**config.mk**
```make
export PLATFORM = asap7
export DESIGN_NAME = instr_dispatcher
export DESIGN_NICKNAME = d
export VERILOG_FILES = /design/src/rtl/instr_dispatcher_pkg.sv /design/src/rtl/instr_mem.sv /design/src/rtl/instr_dispatcher.sv
export SDC_FILE = /design/constraint.sdc
export NUM_CORES = 1
export LEC_CHECK = 0
export BUFFER_PORTS_ARGS = -buffer_cell BUFx2_ASAP7_75t_R
export CORE_ASPECT_RATIO = 1.25
export CORE_MARGIN = 1.2
export CORE_UTILIZATION = 40
export CORNER = TC
export DETAILED_ROUTE_END_ITERATION = 10
export GPL_TIMING_DRIVEN = 0
export RECOVER_POWER = 25
export SLEW_MARGIN = 0
export SYNTH_ARGS = -nofsm -noshare
export SYNTH_HDL_FRONTEND = slang
export SYNTH_SLANG_ARGS = --single-unit
export TNS_END_PERCENT = 5
```
**constraint.sdc**
```tcl
# times in ps, capacitances in fF
create_clock -name clock -period 890 [get_ports clock]
set_input_delay 267 -clock clock [delete_from_list [all_inputs] [get_ports clock]]
set_output_delay 267 -clock clock [all_outputs]
set_load 1 [all_outputs]
```
**src/rtl/instr_dispatcher_pkg.sv**
```systemverilog
// Shared definitions for the instruction dispatcher and the processor array.
// Latency: n/a (types and constants only).
// Backpressure: n/a.
package instr_dispatcher_pkg;

    typedef enum logic [2:0] {
        ST_IDLE,
        ST_FETCH,
        ST_WAIT,
        ST_GAP,
        ST_FINISH,
        ST_ERROR
    } state_t;

    // Bubble word placed on the bus between issues so every issue looks new
    localparam logic [15:0] NOP_INST = 16'hFFFF;

    // Field slices of the 16-bit instruction word
    localparam int PROC_MSB   = 15;
    localparam int PROC_LSB   = 14;
    localparam int OPCODE_MSB = 13;
    localparam int OPCODE_LSB = 12;
    localparam int TAG_MSB    = 11;
    localparam int TAG_LSB    = 8;
    localparam int DATA_MSB   = 7;
    localparam int DATA_LSB   = 0;

    typedef struct packed {
        logic [1:0] proc;
        logic [1:0] opcode;
        logic [3:0] tag;
        logic [7:0] data;
    } inst_t;

    // Opcodes understood by the processor modules
    localparam logic [1:0] OP_READ  = 2'b00;
    localparam logic [1:0] OP_WRITE = 2'b01;
    localparam logic [1:0] OP_EVICT = 2'b10;
    localparam logic [1:0] OP_NOP   = 2'b11;

    // Processor IDs
    localparam logic [1:0] P0 = 2'b00;
    localparam logic [1:0] P1 = 2'b01;
    localparam logic [1:0] P2 = 2'b10;

    function automatic inst_t to_inst(input logic [15:0] w);
        return inst_t'(w);
    endfunction

endpackage

```
**src/rtl/instr_mem.sv**
```systemverilog
// Program store: DEPTH x 16 single-port RAM, synchronous write, registered read.
// Latency: read data valid one cycle after re; write lands on the same edge.
// Backpressure: none; write has priority over read, rdata holds when idle.
//
// Ports: clock; we/re strobes; addr shared by read and write; wdata in; rdata out.
module instr_mem #(
    parameter int DEPTH  = 16,
    parameter int ADDR_W = 4
) (
    input  logic              clock,
    input  logic              we,
    input  logic              re,
    input  logic [ADDR_W-1:0] addr,
    input  logic [15:0]       wdata,
    output logic [15:0]       rdata
);

    logic [15:0] mem [DEPTH];

    always_ff @(posedge clock) begin
        if (we) begin
            mem[addr] <= wdata;
        end else if (re) begin
            rdata <= mem[addr];
        end
    end

endmodule

```
**src/rtl/instr_dispatcher.sv**
```systemverilog
// Broadcasts a loaded program one instruction at a time, waits for all processors to finish each.
// Latency: start -> FETCH next cycle, instruction on the bus one cycle later; FFFF bubble between issues.
// Backpressure: each issue is held until every done flag is set (after a stale first cycle); watchdog on TIMEOUT.
//
// Ports: clock/reset (sync, active-high); load_en/load_addr/load_data program write; prog_len/start run
// request; done_vec per-processor done; proc/opcode/tag/data instruction bus with inst_valid/inst_idx;
// busy/finished/error status.
module instr_dispatcher
    import instr_dispatcher_pkg::*;
#(
    parameter int NUM_PROC   = 3,
    parameter int DEPTH      = 16,
    parameter int ADDR_W     = 4,
    parameter int GAP_CYCLES = 1,
    parameter int TIMEOUT    = 64
) (
    input  logic                clock,
    input  logic                reset,
    input  logic                load_en,
    input  logic [ADDR_W-1:0]   load_addr,
    input  logic [15:0]         load_data,
    input  logic [ADDR_W:0]     prog_len,
    input  logic                start,
    input  logic [NUM_PROC-1:0] done_vec,
    output logic [1:0]          proc,
    output logic [1:0]          opcode,
    output logic [3:0]          tag,
    output logic [7:0]          data,
    output logic                inst_valid,
    output logic [ADDR_W-1:0]   inst_idx,
    output logic                busy,
    output logic                finished,
    output logic                error
);

    localparam int CNT_W = (TIMEOUT > 2) ? $clog2(TIMEOUT) : 1;
    localparam int GAP_W = (GAP_CYCLES > 1) ? $clog2(GAP_CYCLES) : 1;
    localparam logic [CNT_W-1:0]  WAIT_LAST = CNT_W'(TIMEOUT - 1);
    localparam logic [GAP_W-1:0]  GAP_LAST  = GAP_W'(GAP_CYCLES - 1);
    localparam logic [ADDR_W:0]   LEN_MAX   = (ADDR_W + 1)'(DEPTH);

    state_t            state;
    logic [ADDR_W-1:0] pc;
    logic [ADDR_W:0]   len;
    logic [CNT_W-1:0]  wait_cnt;
    logic [GAP_W-1:0]  gap_cnt;

    logic              load_ok;
    logic              mem_we;
    logic              mem_re;
    logic [ADDR_W-1:0] mem_addr;
    logic [15:0]       mem_rdata;
    logic [ADDR_W:0]   len_clamped;
    logic              last_inst;
    inst_t             cur;

    // The program may only change while no run is in flight
    assign load_ok  = (state == ST_IDLE) || (state == ST_FINISH) || (state == ST_ERROR);
    assign mem_we   = load_en && load_ok;
    assign mem_re   = (state == ST_FETCH);
    // Write and read never coincide (loads only outside FETCH), so one address port suffices
    assign mem_addr = mem_we ? load_addr : pc;

    assign len_clamped = (prog_len > LEN_MAX) ? LEN_MAX : prog_len;
    assign last_inst   = ({1'b0, pc} == (len - (ADDR_W + 1)'(1)));

    instr_mem #(
        .DEPTH  (DEPTH),
        .ADDR_W (ADDR_W)
    ) u_mem (
        .clock (clock),
        .we    (mem_we),
        .re    (mem_re),
        .addr  (mem_addr),
        .wdata (load_data),
        .rdata (mem_rdata)
    );

    // The RAM's read register is the instruction register: it is loaded in FETCH and
    // held for the whole WAIT, so the bus is a clean mux of registers.
    assign cur      = inst_valid ? to_inst(mem_rdata) : to_inst(NOP_INST);
    assign proc     = cur.proc;
    assign opcode   = cur.opcode;
    assign tag      = cur.tag;
    assign data     = cur.data;
    assign inst_idx = pc;

    always_ff @(posedge clock) begin
        if (reset) begin
            state      <= ST_IDLE;
            pc         <= '0;
            len        <= '0;
            wait_cnt   <= '0;
            gap_cnt    <= '0;
            inst_valid <= 1'b0;
            busy       <= 1'b0;
            finished   <= 1'b0;
            error      <= 1'b0;
        end else begin
            case (state)
                ST_IDLE, ST_FINISH: begin
                    if (start) begin
                        pc  <= '0;
                        len <= len_clamped;
                        if (len_clamped == '0) begin
                            state    <= ST_FINISH;
                            finished <= 1'b1;
                            busy     <= 1'b0;
                        end else begin
                            state    <= ST_FETCH;
                            finished <= 1'b0;
                            busy     <= 1'b1;
                        end
                    end
                end
                ST_FETCH: begin
                    state      <= ST_WAIT;
                    inst_valid <= 1'b1;
                    wait_cnt   <= '0;
                end
                ST_WAIT: begin
                    // done_vec still reflects the previous instruction on the first WAIT cycle
                    if ((wait_cnt != '0) && (&done_vec)) begin
                        state      <= ST_GAP;
                        inst_valid <= 1'b0;
                        gap_cnt    <= '0;
                    end else if (wait_cnt == WAIT_LAST) begin
                        state      <= ST_ERROR;
                        inst_valid <= 1'b0;
                        busy       <= 1'b0;
                        error      <= 1'b1;
                    end else begin
                        wait_cnt <= wait_cnt + CNT_W'(1);
                    end
                end
                ST_GAP: begin
                    if (gap_cnt == GAP_LAST) begin
                        if (last_inst) begin
                            state    <= ST_FINISH;
                            busy     <= 1'b0;
                            finished <= 1'b1;
                        end else begin
                            pc    <= pc + ADDR_W'(1);
                            state <= ST_FETCH;
                        end
                    end else begin
                        gap_cnt <= gap_cnt + GAP_W'(1);
                    end
                end
                ST_ERROR: begin
                    // Sticky until reset
                end
                default: begin
                    state <= ST_IDLE;
                end
            endcase
        end
    end

endmodule

```
======== Word-level counts from Yosys, hierarchy flattened ========
Memories as Yosys holds them, arrays and structs flattened. A register that Yosys moved wholly into a read port is not among the register bits.
Index checks and enable logic that the tools add are counted.
storage, ports and cells
  register bits ........................... 23
  RAM bits ................................ 256
  input port bits ......................... 32
  output and inout bits ................... 24
  word-level logic and storage cells ...... 93
  memories ................................ 1
cells by class
  add/sub/neg operators ................... 4
  order comparisons ....................... 1
  eq/ne operators ......................... 16
  mux-type cells .......................... 36
  bitwise gates (word level) .............. 3
  reductions and logical operators ........ 23
memories
  memory     depth  width  read ports  clocked after Yosys merged registers in  wr ports  RTL line         text
  u_mem.mem  16     16     1           1                                        1         instr_mem.sv:18  logic [15:0] mem [DEPTH];
operator list
  kind                                                  count
  two-way mux 3 bit                                     6
  two-way mux 16 bit                                    1
  two-way mux 4 bit                                     4
  != test 2 bit (second input constant)                 8
  two-way mux 1 bit                                     15
  case mux 3 bit (5 select lines)                       1
  two-way mux 6 bit                                     2
  case mux 6 bit (2 select lines)                       1
  AND reduction 4 bit                                   3
  AND reduction 3 bit                                   3
  case mux 4 bit (2 select lines)                       1
  AND reduction 2 bit                                   4
  adder 6 x 1 -> 6 bit (second input constant)          1
  equality test 3 x 2 -> 1 bit (second input constant)  2
  equality test 3 bit (second input constant)           2
  equality test 6 bit (second input constant)           1
  case mux 1 bit (2 select lines)                       3
  AND reduction 6 bit                                   1
  nonzero test 2 bit                                    3
  nonzero test 6 bit                                    1
  equality test 4 x 5 -> 1 bit                          1
  > comparator 5 bit (second input constant)            1
  zero test 5 bit                                       1
  two-way mux 5 bit                                     1
  other kinds (12)                                      16

======== Logic depth before layout (Yosys ltp) ========
Gate-level depths: netlist of the first run.
  depth in word-level cells ............... 6
  gate-level depth with buffers ........... 11
  gate-level depth less buffers ........... 7

======== Cells and area by module ========
Synthesis of the first run repeated with hierarchy kept, for this count alone.
unflattened totals
  cell total of the unflattened synthesis .. 1,610
  area total of the unflattened synthesis .. 204.499 sq um
modules (own cells, without submodules)
  module            times used  cells an instance  area each (sq um)  seq. area each (sq um)
  instr_mem         1           1,399              179.932            79.315
  instr_dispatcher  1           211                24.567             6.415

======== Worst setup path before layout of the first run ========
OpenSTA, ideal clock, no wires.
  path kind ............................... input-to-reg
  start ................................... input load_addr[1]
  end ..................................... register u_mem.rdata[10], read port of u_mem.mem
  setup time .............................. 20.0 ps
  arrival time ............................ 518.9 ps
  required time ........................... 870.0 ps
  slack ................................... 351.0 ps
  cell stages on the path ................. 10
  path buffers ............................ 3
  cells stage by stage .................... BUFx3 > INVx1 > OA211x2 > AO21x1 > BUFx6f > AO21x2 > BUFx3 > AOI211x1 > OR4x1 > OA31x2
on the way
  longest elaborated chain between the ends .. 1
ends and longest elaborated chain
  item                RTL line                text
  start: declaration  instr_dispatcher.sv:20  input logic [ADDR_W-1:0] load_addr,
  two-way mux 4 bit   instr_dispatcher.sv:62  assign mem_addr = mem_we ? load_addr : pc;
  end: declaration    instr_mem.sv:15         output logic [15:0] rdata
Every way passes these cells.
A chain may end at the register's enable or synchronous reset.

======== Final worst setup path of the first run ========
  start ................................... register inst_valid
  end ..................................... output data[5]
on the way
  longest elaborated chain between the ends .. 1
ends and longest elaborated chain
  item                      RTL line                 text
  start: declaration        instr_dispatcher.sv:29   output logic inst_valid,
  start signal: assignment  instr_dispatcher.sv:95   inst_valid <= 1'b0;
  start signal: assignment  instr_dispatcher.sv:118  inst_valid <= 1'b1;
  start signal: assignment  instr_dispatcher.sv:125  inst_valid <= 1'b0;
  two-way mux 16 bit        instr_dispatcher.sv:81   assign cur = inst_valid ? to_inst(mem_rdata) : to_inst(NOP_INST);
  end: declaration          instr_dispatcher.sv:28   output logic [7:0] data,
Every way passes these cells.

==> impl_metrics.env, run 1 <==
export IMPL_stdcell_count=1782
export IMPL_period_share_pct=65.2
export IMPL_crit_type="reg -> out"
export IMPL_max_cap_violations=0
export IMPL_multiInputGateArea_um2=101
export IMPL_syn_area_um2=199
export IMPL_hold_violations=0
export IMPL_p_leak_uw=0.177
export IMPL_initial_utilization_pct=40.8
export IMPL_utilization_pct=44.0
export IMPL_yosysTopAreaCell="DFFHQNx1"
export IMPL_syn_to_final_growth_pct=7.80
export IMPL_die_w_um=22.4
export IMPL_synthTopCellsByArea="DFFHQNx1, NOR2x1, AO21x1, NAND2x1, BUFx2"
export IMPL_worst_path_buf_inv=3
export IMPL_place_port_buffers=53
export IMPL_final_nets=1623
export IMPL_postCtsSetupBuffers=0
export IMPL_drt_iter0_markers=310
export IMPL_cp_required_ps=623
export IMPL_cp_slowest_cell="BUFx2"
export IMPL_fin_crit_ps=581
export IMPL_overflow=0
export IMPL_ys_seq_area_share_pct=43.0
export IMPL_grt_max_degree=26
export IMPL_fin_skew_ps=10.1
export IMPL_clockBufferDepth=3
export IMPL_syn_inst=1519
export IMPL_wire_per_inst_um=3.05
export IMPL_antennaDiodeCount=0
export IMPL_placed_cells=1754
export IMPL_clock_sinks=294
export IMPL_whs_ps=65.3
export IMPL_rsz0062_at_grt="false"
export IMPL_ctsResizeCount=0
export IMPL_clk_pin_slew_ps=18
export IMPL_fillers=2509
export IMPL_route_m3_wl_um=2850
export IMPL_gp_congestion=0.604
export IMPL_m4WireLength_um=446
export IMPL_final_antenna_net_count=0
export IMPL_route_detailed_drc=0
export IMPL_vias=14000
export IMPL_ys_ff_latch=294
export IMPL_core_um2=488
export IMPL_cts_tree="built"
export IMPL_via_per_inst=7.88
export IMPL_cts_hold_buf=0
export IMPL_worstSetupEndpointType="output port"
export IMPL_fin_tns_setup_ps=0
export IMPL_ir_drop_v=0.00231
export IMPL_ys_async_sr_fraction_pct=0
export IMPL_setup_viol=0
export IMPL_die_area_um2=612
export IMPL_synth_main_ff_cell="DFFHQNx1"
export IMPL_die_h_um=27.4
export IMPL_seqCellArea_um2=85.7
export IMPL_detailed_place_area_um2=208
export IMPL_yosysWarnings=1
export IMPL_status="complete, no violations"
export IMPL_slowest_delay_ps=60
export IMPL_avgSynthCellArea_um2=0.131
export IMPL_drv_slew=0
export IMPL_synth_cell_types=36
export IMPL_cts_htree_levels=1
export IMPL_synth_top_area_share_pct=43.0
export IMPL_drt_pass1_iter_count=4
export IMPL_cp_max_fo=10
export IMPL_crit_family="buffers and inverters"
export IMPL_max_freq_mhz=1720
export IMPL_grt_pass1_vias=12300
export IMPL_wl_m2_um=2020
export IMPL_dp_hpwl_um=3920
export IMPL_drt_total_wl_um=5440
export IMPL_cp_data_arrival_time_ps=314
export IMPL_tightest_slew_ps=116
export IMPL_cts_root_buffer="BUFx8"
export IMPL_track_usage_pct=10.5
export IMPL_hold_path_class="reg -> reg"
export IMPL_slew_headroom_pct=63.6
export IMPL_clkLatencyLatePin_ps=90
export IMPL_numCtsBuffers=17
export IMPL_worstSetupStartpointType="register"
export IMPL_drive_gt1_share_pct=24.3
export IMPL_crit_top_cell="BUFx2"
export IMPL_pwr_density_cell_nw_per_um2=8800
export IMPL_crit_chain="INVx1 > BUFx2 > NAND2x1 > BUFx2"
export IMPL_io_pins=56
export IMPL_synth_fp_nets=1551
export IMPL_num_rows=91
export IMPL_grt_pass1_wl_um=7730
export IMPL_design_area_um2=215
logic make-up (layout without fill, tap and decap cells):
| family | count (synthesis) | after routing | synth area share, % |
|---|---|---|---|
| AND/OR/NAND/NOR | 608 | 608 | 27.1 |
| AO/OA/AOI/OAI | 433 | 433 | 23.1 |
| flip-flops | 294 | 294 | 43.0 |
| buffers and inverters | 176 | 257 | 6.12 |
| XOR/XNOR | 8 | 8 | 0.644 |
path summary, 6_finish.rpt:
| kind | end | from | cells after the start | slack (ps) |
|---|---|---|---|---|
| setup / recovery | data[5] | inst_valid | 4 | 309 |
| hold / removal | wait_cnt[5] | wait_cnt[5] | 1 | 65 |
| setup reg to reg | u_mem.rdata[10] | state[0] | 9 | 498 |
| hold reg to reg | wait_cnt[5] | wait_cnt[5] | 1 | 65 |
flip-flops by register name, indices dropped and copies added, names as in the netlist:
name	cells
error	1
inst_valid	1
u_mem.rdata	16
finished	1
len	5
state	3
busy	1
inst_idx	4
u_mem.mem	256
wait_cnt	6
layout by cell type (no fill, tap or decap), types with 5 or more instances in the layout:
cell type  synthesis  layout
AND2x2            51      51
AND3x1            29      29
AND4x1             7       7
AO21x1           268     268
AO221x1            5       5
AO33x2            31      31
AOI211x1          25      25
AOI21x1           11      11
BUFx16f            0      14
BUFx2             90     148
BUFx3             23      22
BUFx6f             7       6
DFFHQNx1         294     294
INVx1             53      53
NAND2x1          202     202
NOR2x1           272     272
OA211x2           37      37
OA21x2            33      33
OA31x2            11      11
OAI21x1            7       7
OR2x2              7       7
OR3x1             11      11
OR4x1             19      19
XNOR2x2            5       5
area by class of cell:
cell class                      count  share of cell area (%)
Clock buffer                       24                    2.84
Multi-Input combinational cell   1049                    47.2
Sequential cell                   294                    39.9
Timing Repair Buffer               53                    1.80
Inverter                           55                    1.15
Buffer                            121                    4.48
Tap cell                          182                    2.47
Clock inverter                      4                   0.163
per-stage QoR:
stage / total power [uW] / setup slack (ps)
2_1_floorplan: 1510 / 351
3_3_place_gp: 1610 / 294
3_5_place_dp: 1620 / 293
4_1_cts: 1890 / 303
5_1_grt: 1940 / 295
6_report: 1890 / 309
power breakdown:
group	internal (uW)	leakage, uW	switching [uW]	total, uW
clock network	145	0.00979	140	285
logic	380	0.100	318	698
registers	751	0.0669	155	907
synth_stat cells, types with 3 or more instances:
cell and count:
INVx1 53, AO21x1 268, DFFHQNx1 294, OAI21x1 7
AO33x2 31, AND4x1 7, BUFx2 90, OR2x2 7
AOI21x1 11, NAND2x1 202, OR4x1 19, OR5x1 3
XNOR2x2 5, NOR2x1 272, OA31x2 11, BUFx6f 7
OR3x1 11, OA21x2 33, OA211x2 37, BUFx3 23
AND2x2 51, XOR2x2 3, AOI211x1 25, AO221x1 5
AND3x1 29
metal layers:
metal / track usage [%] / vias to the layer above / part of all wire [%]
M1: - / 5257 / -
M2: 23.2 / 7944 / 37
M3: 23.5 / 766 / 52
M4: 1.78 / 70 / 8.2
M5: 1.97 / 0 / 2.3
M6: 0 / 0 / 0
M7: 0 / - / 0
Note: power is estimated with default switching activity, not from simulation.
==> inputs of run 2 (changes only) <==
- clock period: 890 -> 590 ps (I/O delays scaled with it)
==> impl_metrics.env, run 2 (synthesis gave the netlist of run 1 again) <==
export IMPL_cts_tree="built"
export IMPL_route_detailed_drc=0
export IMPL_drv_slew=0
export IMPL_drt_total_wl_um=5440
export IMPL_fin_crit_ps=491
export IMPL_clk_pin_slew_ps=18
export IMPL_worstSetupStartpointType="register"
export IMPL_hold_violations=0
export IMPL_p_clk_share_pct=15.1
export IMPL_grt_pass1_wl_um=7730
export IMPL_num_rows=91
export IMPL_max_freq_mhz=2040
export IMPL_final_nets=1623
export IMPL_cts_root_buffer="BUFx8"
export IMPL_grt_pass1_vias=12300
export IMPL_p_switching_uw=926
export IMPL_worstSetupEndpointType="output port"
export IMPL_drive_gt1_share_pct=24.3
export IMPL_layout_common_cells="DFFHQNx1, NOR2x1, AO21x1"
export IMPL_cp_max_fo=10
export IMPL_largest_register_ffs=256
export IMPL_fillers=2509
export IMPL_vias=14000
export IMPL_rrSetupSlack_ps=198
export IMPL_syn_to_final_growth_pct=7.79
export IMPL_cts_htree_levels=1
export IMPL_drt_pass1_iter_count=4
export IMPL_dp_hpwl_um=3920
export IMPL_design_area_um2=215
export IMPL_final_antenna_net_count=0
export IMPL_die_w_um=22.4
export IMPL_pwr_share_seq_pct=48.0
export IMPL_wire_per_inst_um=3.05
export IMPL_ir_drop_v=0.00348
export IMPL_die_area_um2=612
export IMPL_period_share_pct=83.2
export IMPL_finalPower_uw=2850
export IMPL_max_cap_violations=0
export IMPL_combPwrFrac_pct=36.9
export IMPL_rsz0062_at_grt="false"
export IMPL_fin_tns_setup_ps=0
export IMPL_gp_congestion=0.604
export IMPL_antennaDiodeCount=0
export IMPL_overflow=0
export IMPL_ctsResizeCount=0
export IMPL_cts_hold_buf=0
export IMPL_die_h_um=27.4
export IMPL_place_port_buffers=53
export IMPL_setup_viol=0
export IMPL_cp_required_ps=413
export IMPL_p_sw_share_pct=32.5
export IMPL_io_pins=56
export IMPL_numCtsBuffers=17
export IMPL_p_leak_uw=0.177
export IMPL_post_place_ws_ps=83.1
export IMPL_track_usage_pct=10.5
export IMPL_initial_utilization_pct=40.8
export IMPL_postCtsSetupBuffers=0
export IMPL_slew_headroom_pct=63.6
export IMPL_core_um2=488
export IMPL_clkLatencyLatePin_ps=90
export IMPL_internal_power_uw=1920
export IMPL_detailed_place_area_um2=208
export IMPL_crit_type="reg -> out"
export IMPL_top_regs="u_mem.mem x256, u_mem.rdata x16, wait_cnt x6"
export IMPL_status="complete, no violations"
export IMPL_cp_data_arrival_time_ps=314
export IMPL_setup_ws_ps=99.4
export IMPL_drt_iter0_markers=316
export IMPL_via_per_inst=7.86
export IMPL_clock_sinks=294
export IMPL_pwr_density_cell_nw_per_um2=13300
export IMPL_grt_max_degree=26
export IMPL_layout_commonest_cell="DFFHQNx1"
export IMPL_multiInputGateArea_um2=101
export IMPL_hold_path_class="reg -> reg"
export IMPL_tightest_slew_ps=116
export IMPL_fin_skew_ps=10.4
export IMPL_top_register="u_mem.mem"
export IMPL_seqCellArea_um2=85.7
export IMPL_clockBufferDepth=3
## run 2: power by group through the flow
stage | sequential, uW | clock, uW | combinational (uW)
after detailed placement | 1390 | 0 | 1050
final | 1370 | 431 | 1050
after global routing | 1380 | 446 | 1100
after floorplan | 1370 | 0 | 909
after CTS | 1370 | 431 | 1050
after global placement | 1390 | 0 | 1040
## run 2: area by class of cell
| cell class | instances | area share (%) |
|---|---|---|
| Multi-Input combinational cell | 1049 | 47.2 |
| Sequential cell | 294 | 39.9 |
| Buffer | 121 | 4.47 |
| Clock buffer | 24 | 2.84 |
| Tap cell | 182 | 2.47 |
| Timing Repair Buffer | 53 | 1.80 |
| Inverter | 55 | 1.15 |
| Clock inverter | 4 | 0.163 |
## run 2: worst paths after layout
path	depth (start not counted)	to	from
worst max-delay path	4	data[5]	inst_valid
worst min-delay path	1	wait_cnt[5]	wait_cnt[5]
worst max register to register	9	u_mem.rdata[10]	state[0]
worst min register to register	1	wait_cnt[5]	wait_cnt[5]
## run 2: per-layer routing
metal / up-vias / wire [um] / global-route usage [%]
M3: 738 / 2850 / 23.5
M4: 76 / 434 / 1.78
M1: 5257 / - / -
M7: - / 0 / 0
M5: 0 / 129 / 1.97
M2: 7939 / 2030 / 23.2
M6: 0 / 0 / 0
## run 2: worst max-delay path, cell delays in order (launching register included)
cell,delay [ps]
DFFHQNx1,55
INVx1,54
BUFx2,60
NAND2x1,23
BUFx2,26
## run 2: stage by stage
step / cells / hold WS, ps / util (%)
floorplan: 1519 / 61.2 / -
global placement: 1754 / 64.6 / 42.7
detailed placement: 1754 / 65.7 / 42.7
CTS: 1782 / 65.6 / 44.0
global route: 1782 / 68.7 / 44.0
finish: 1782 / 65.3 / 44.0
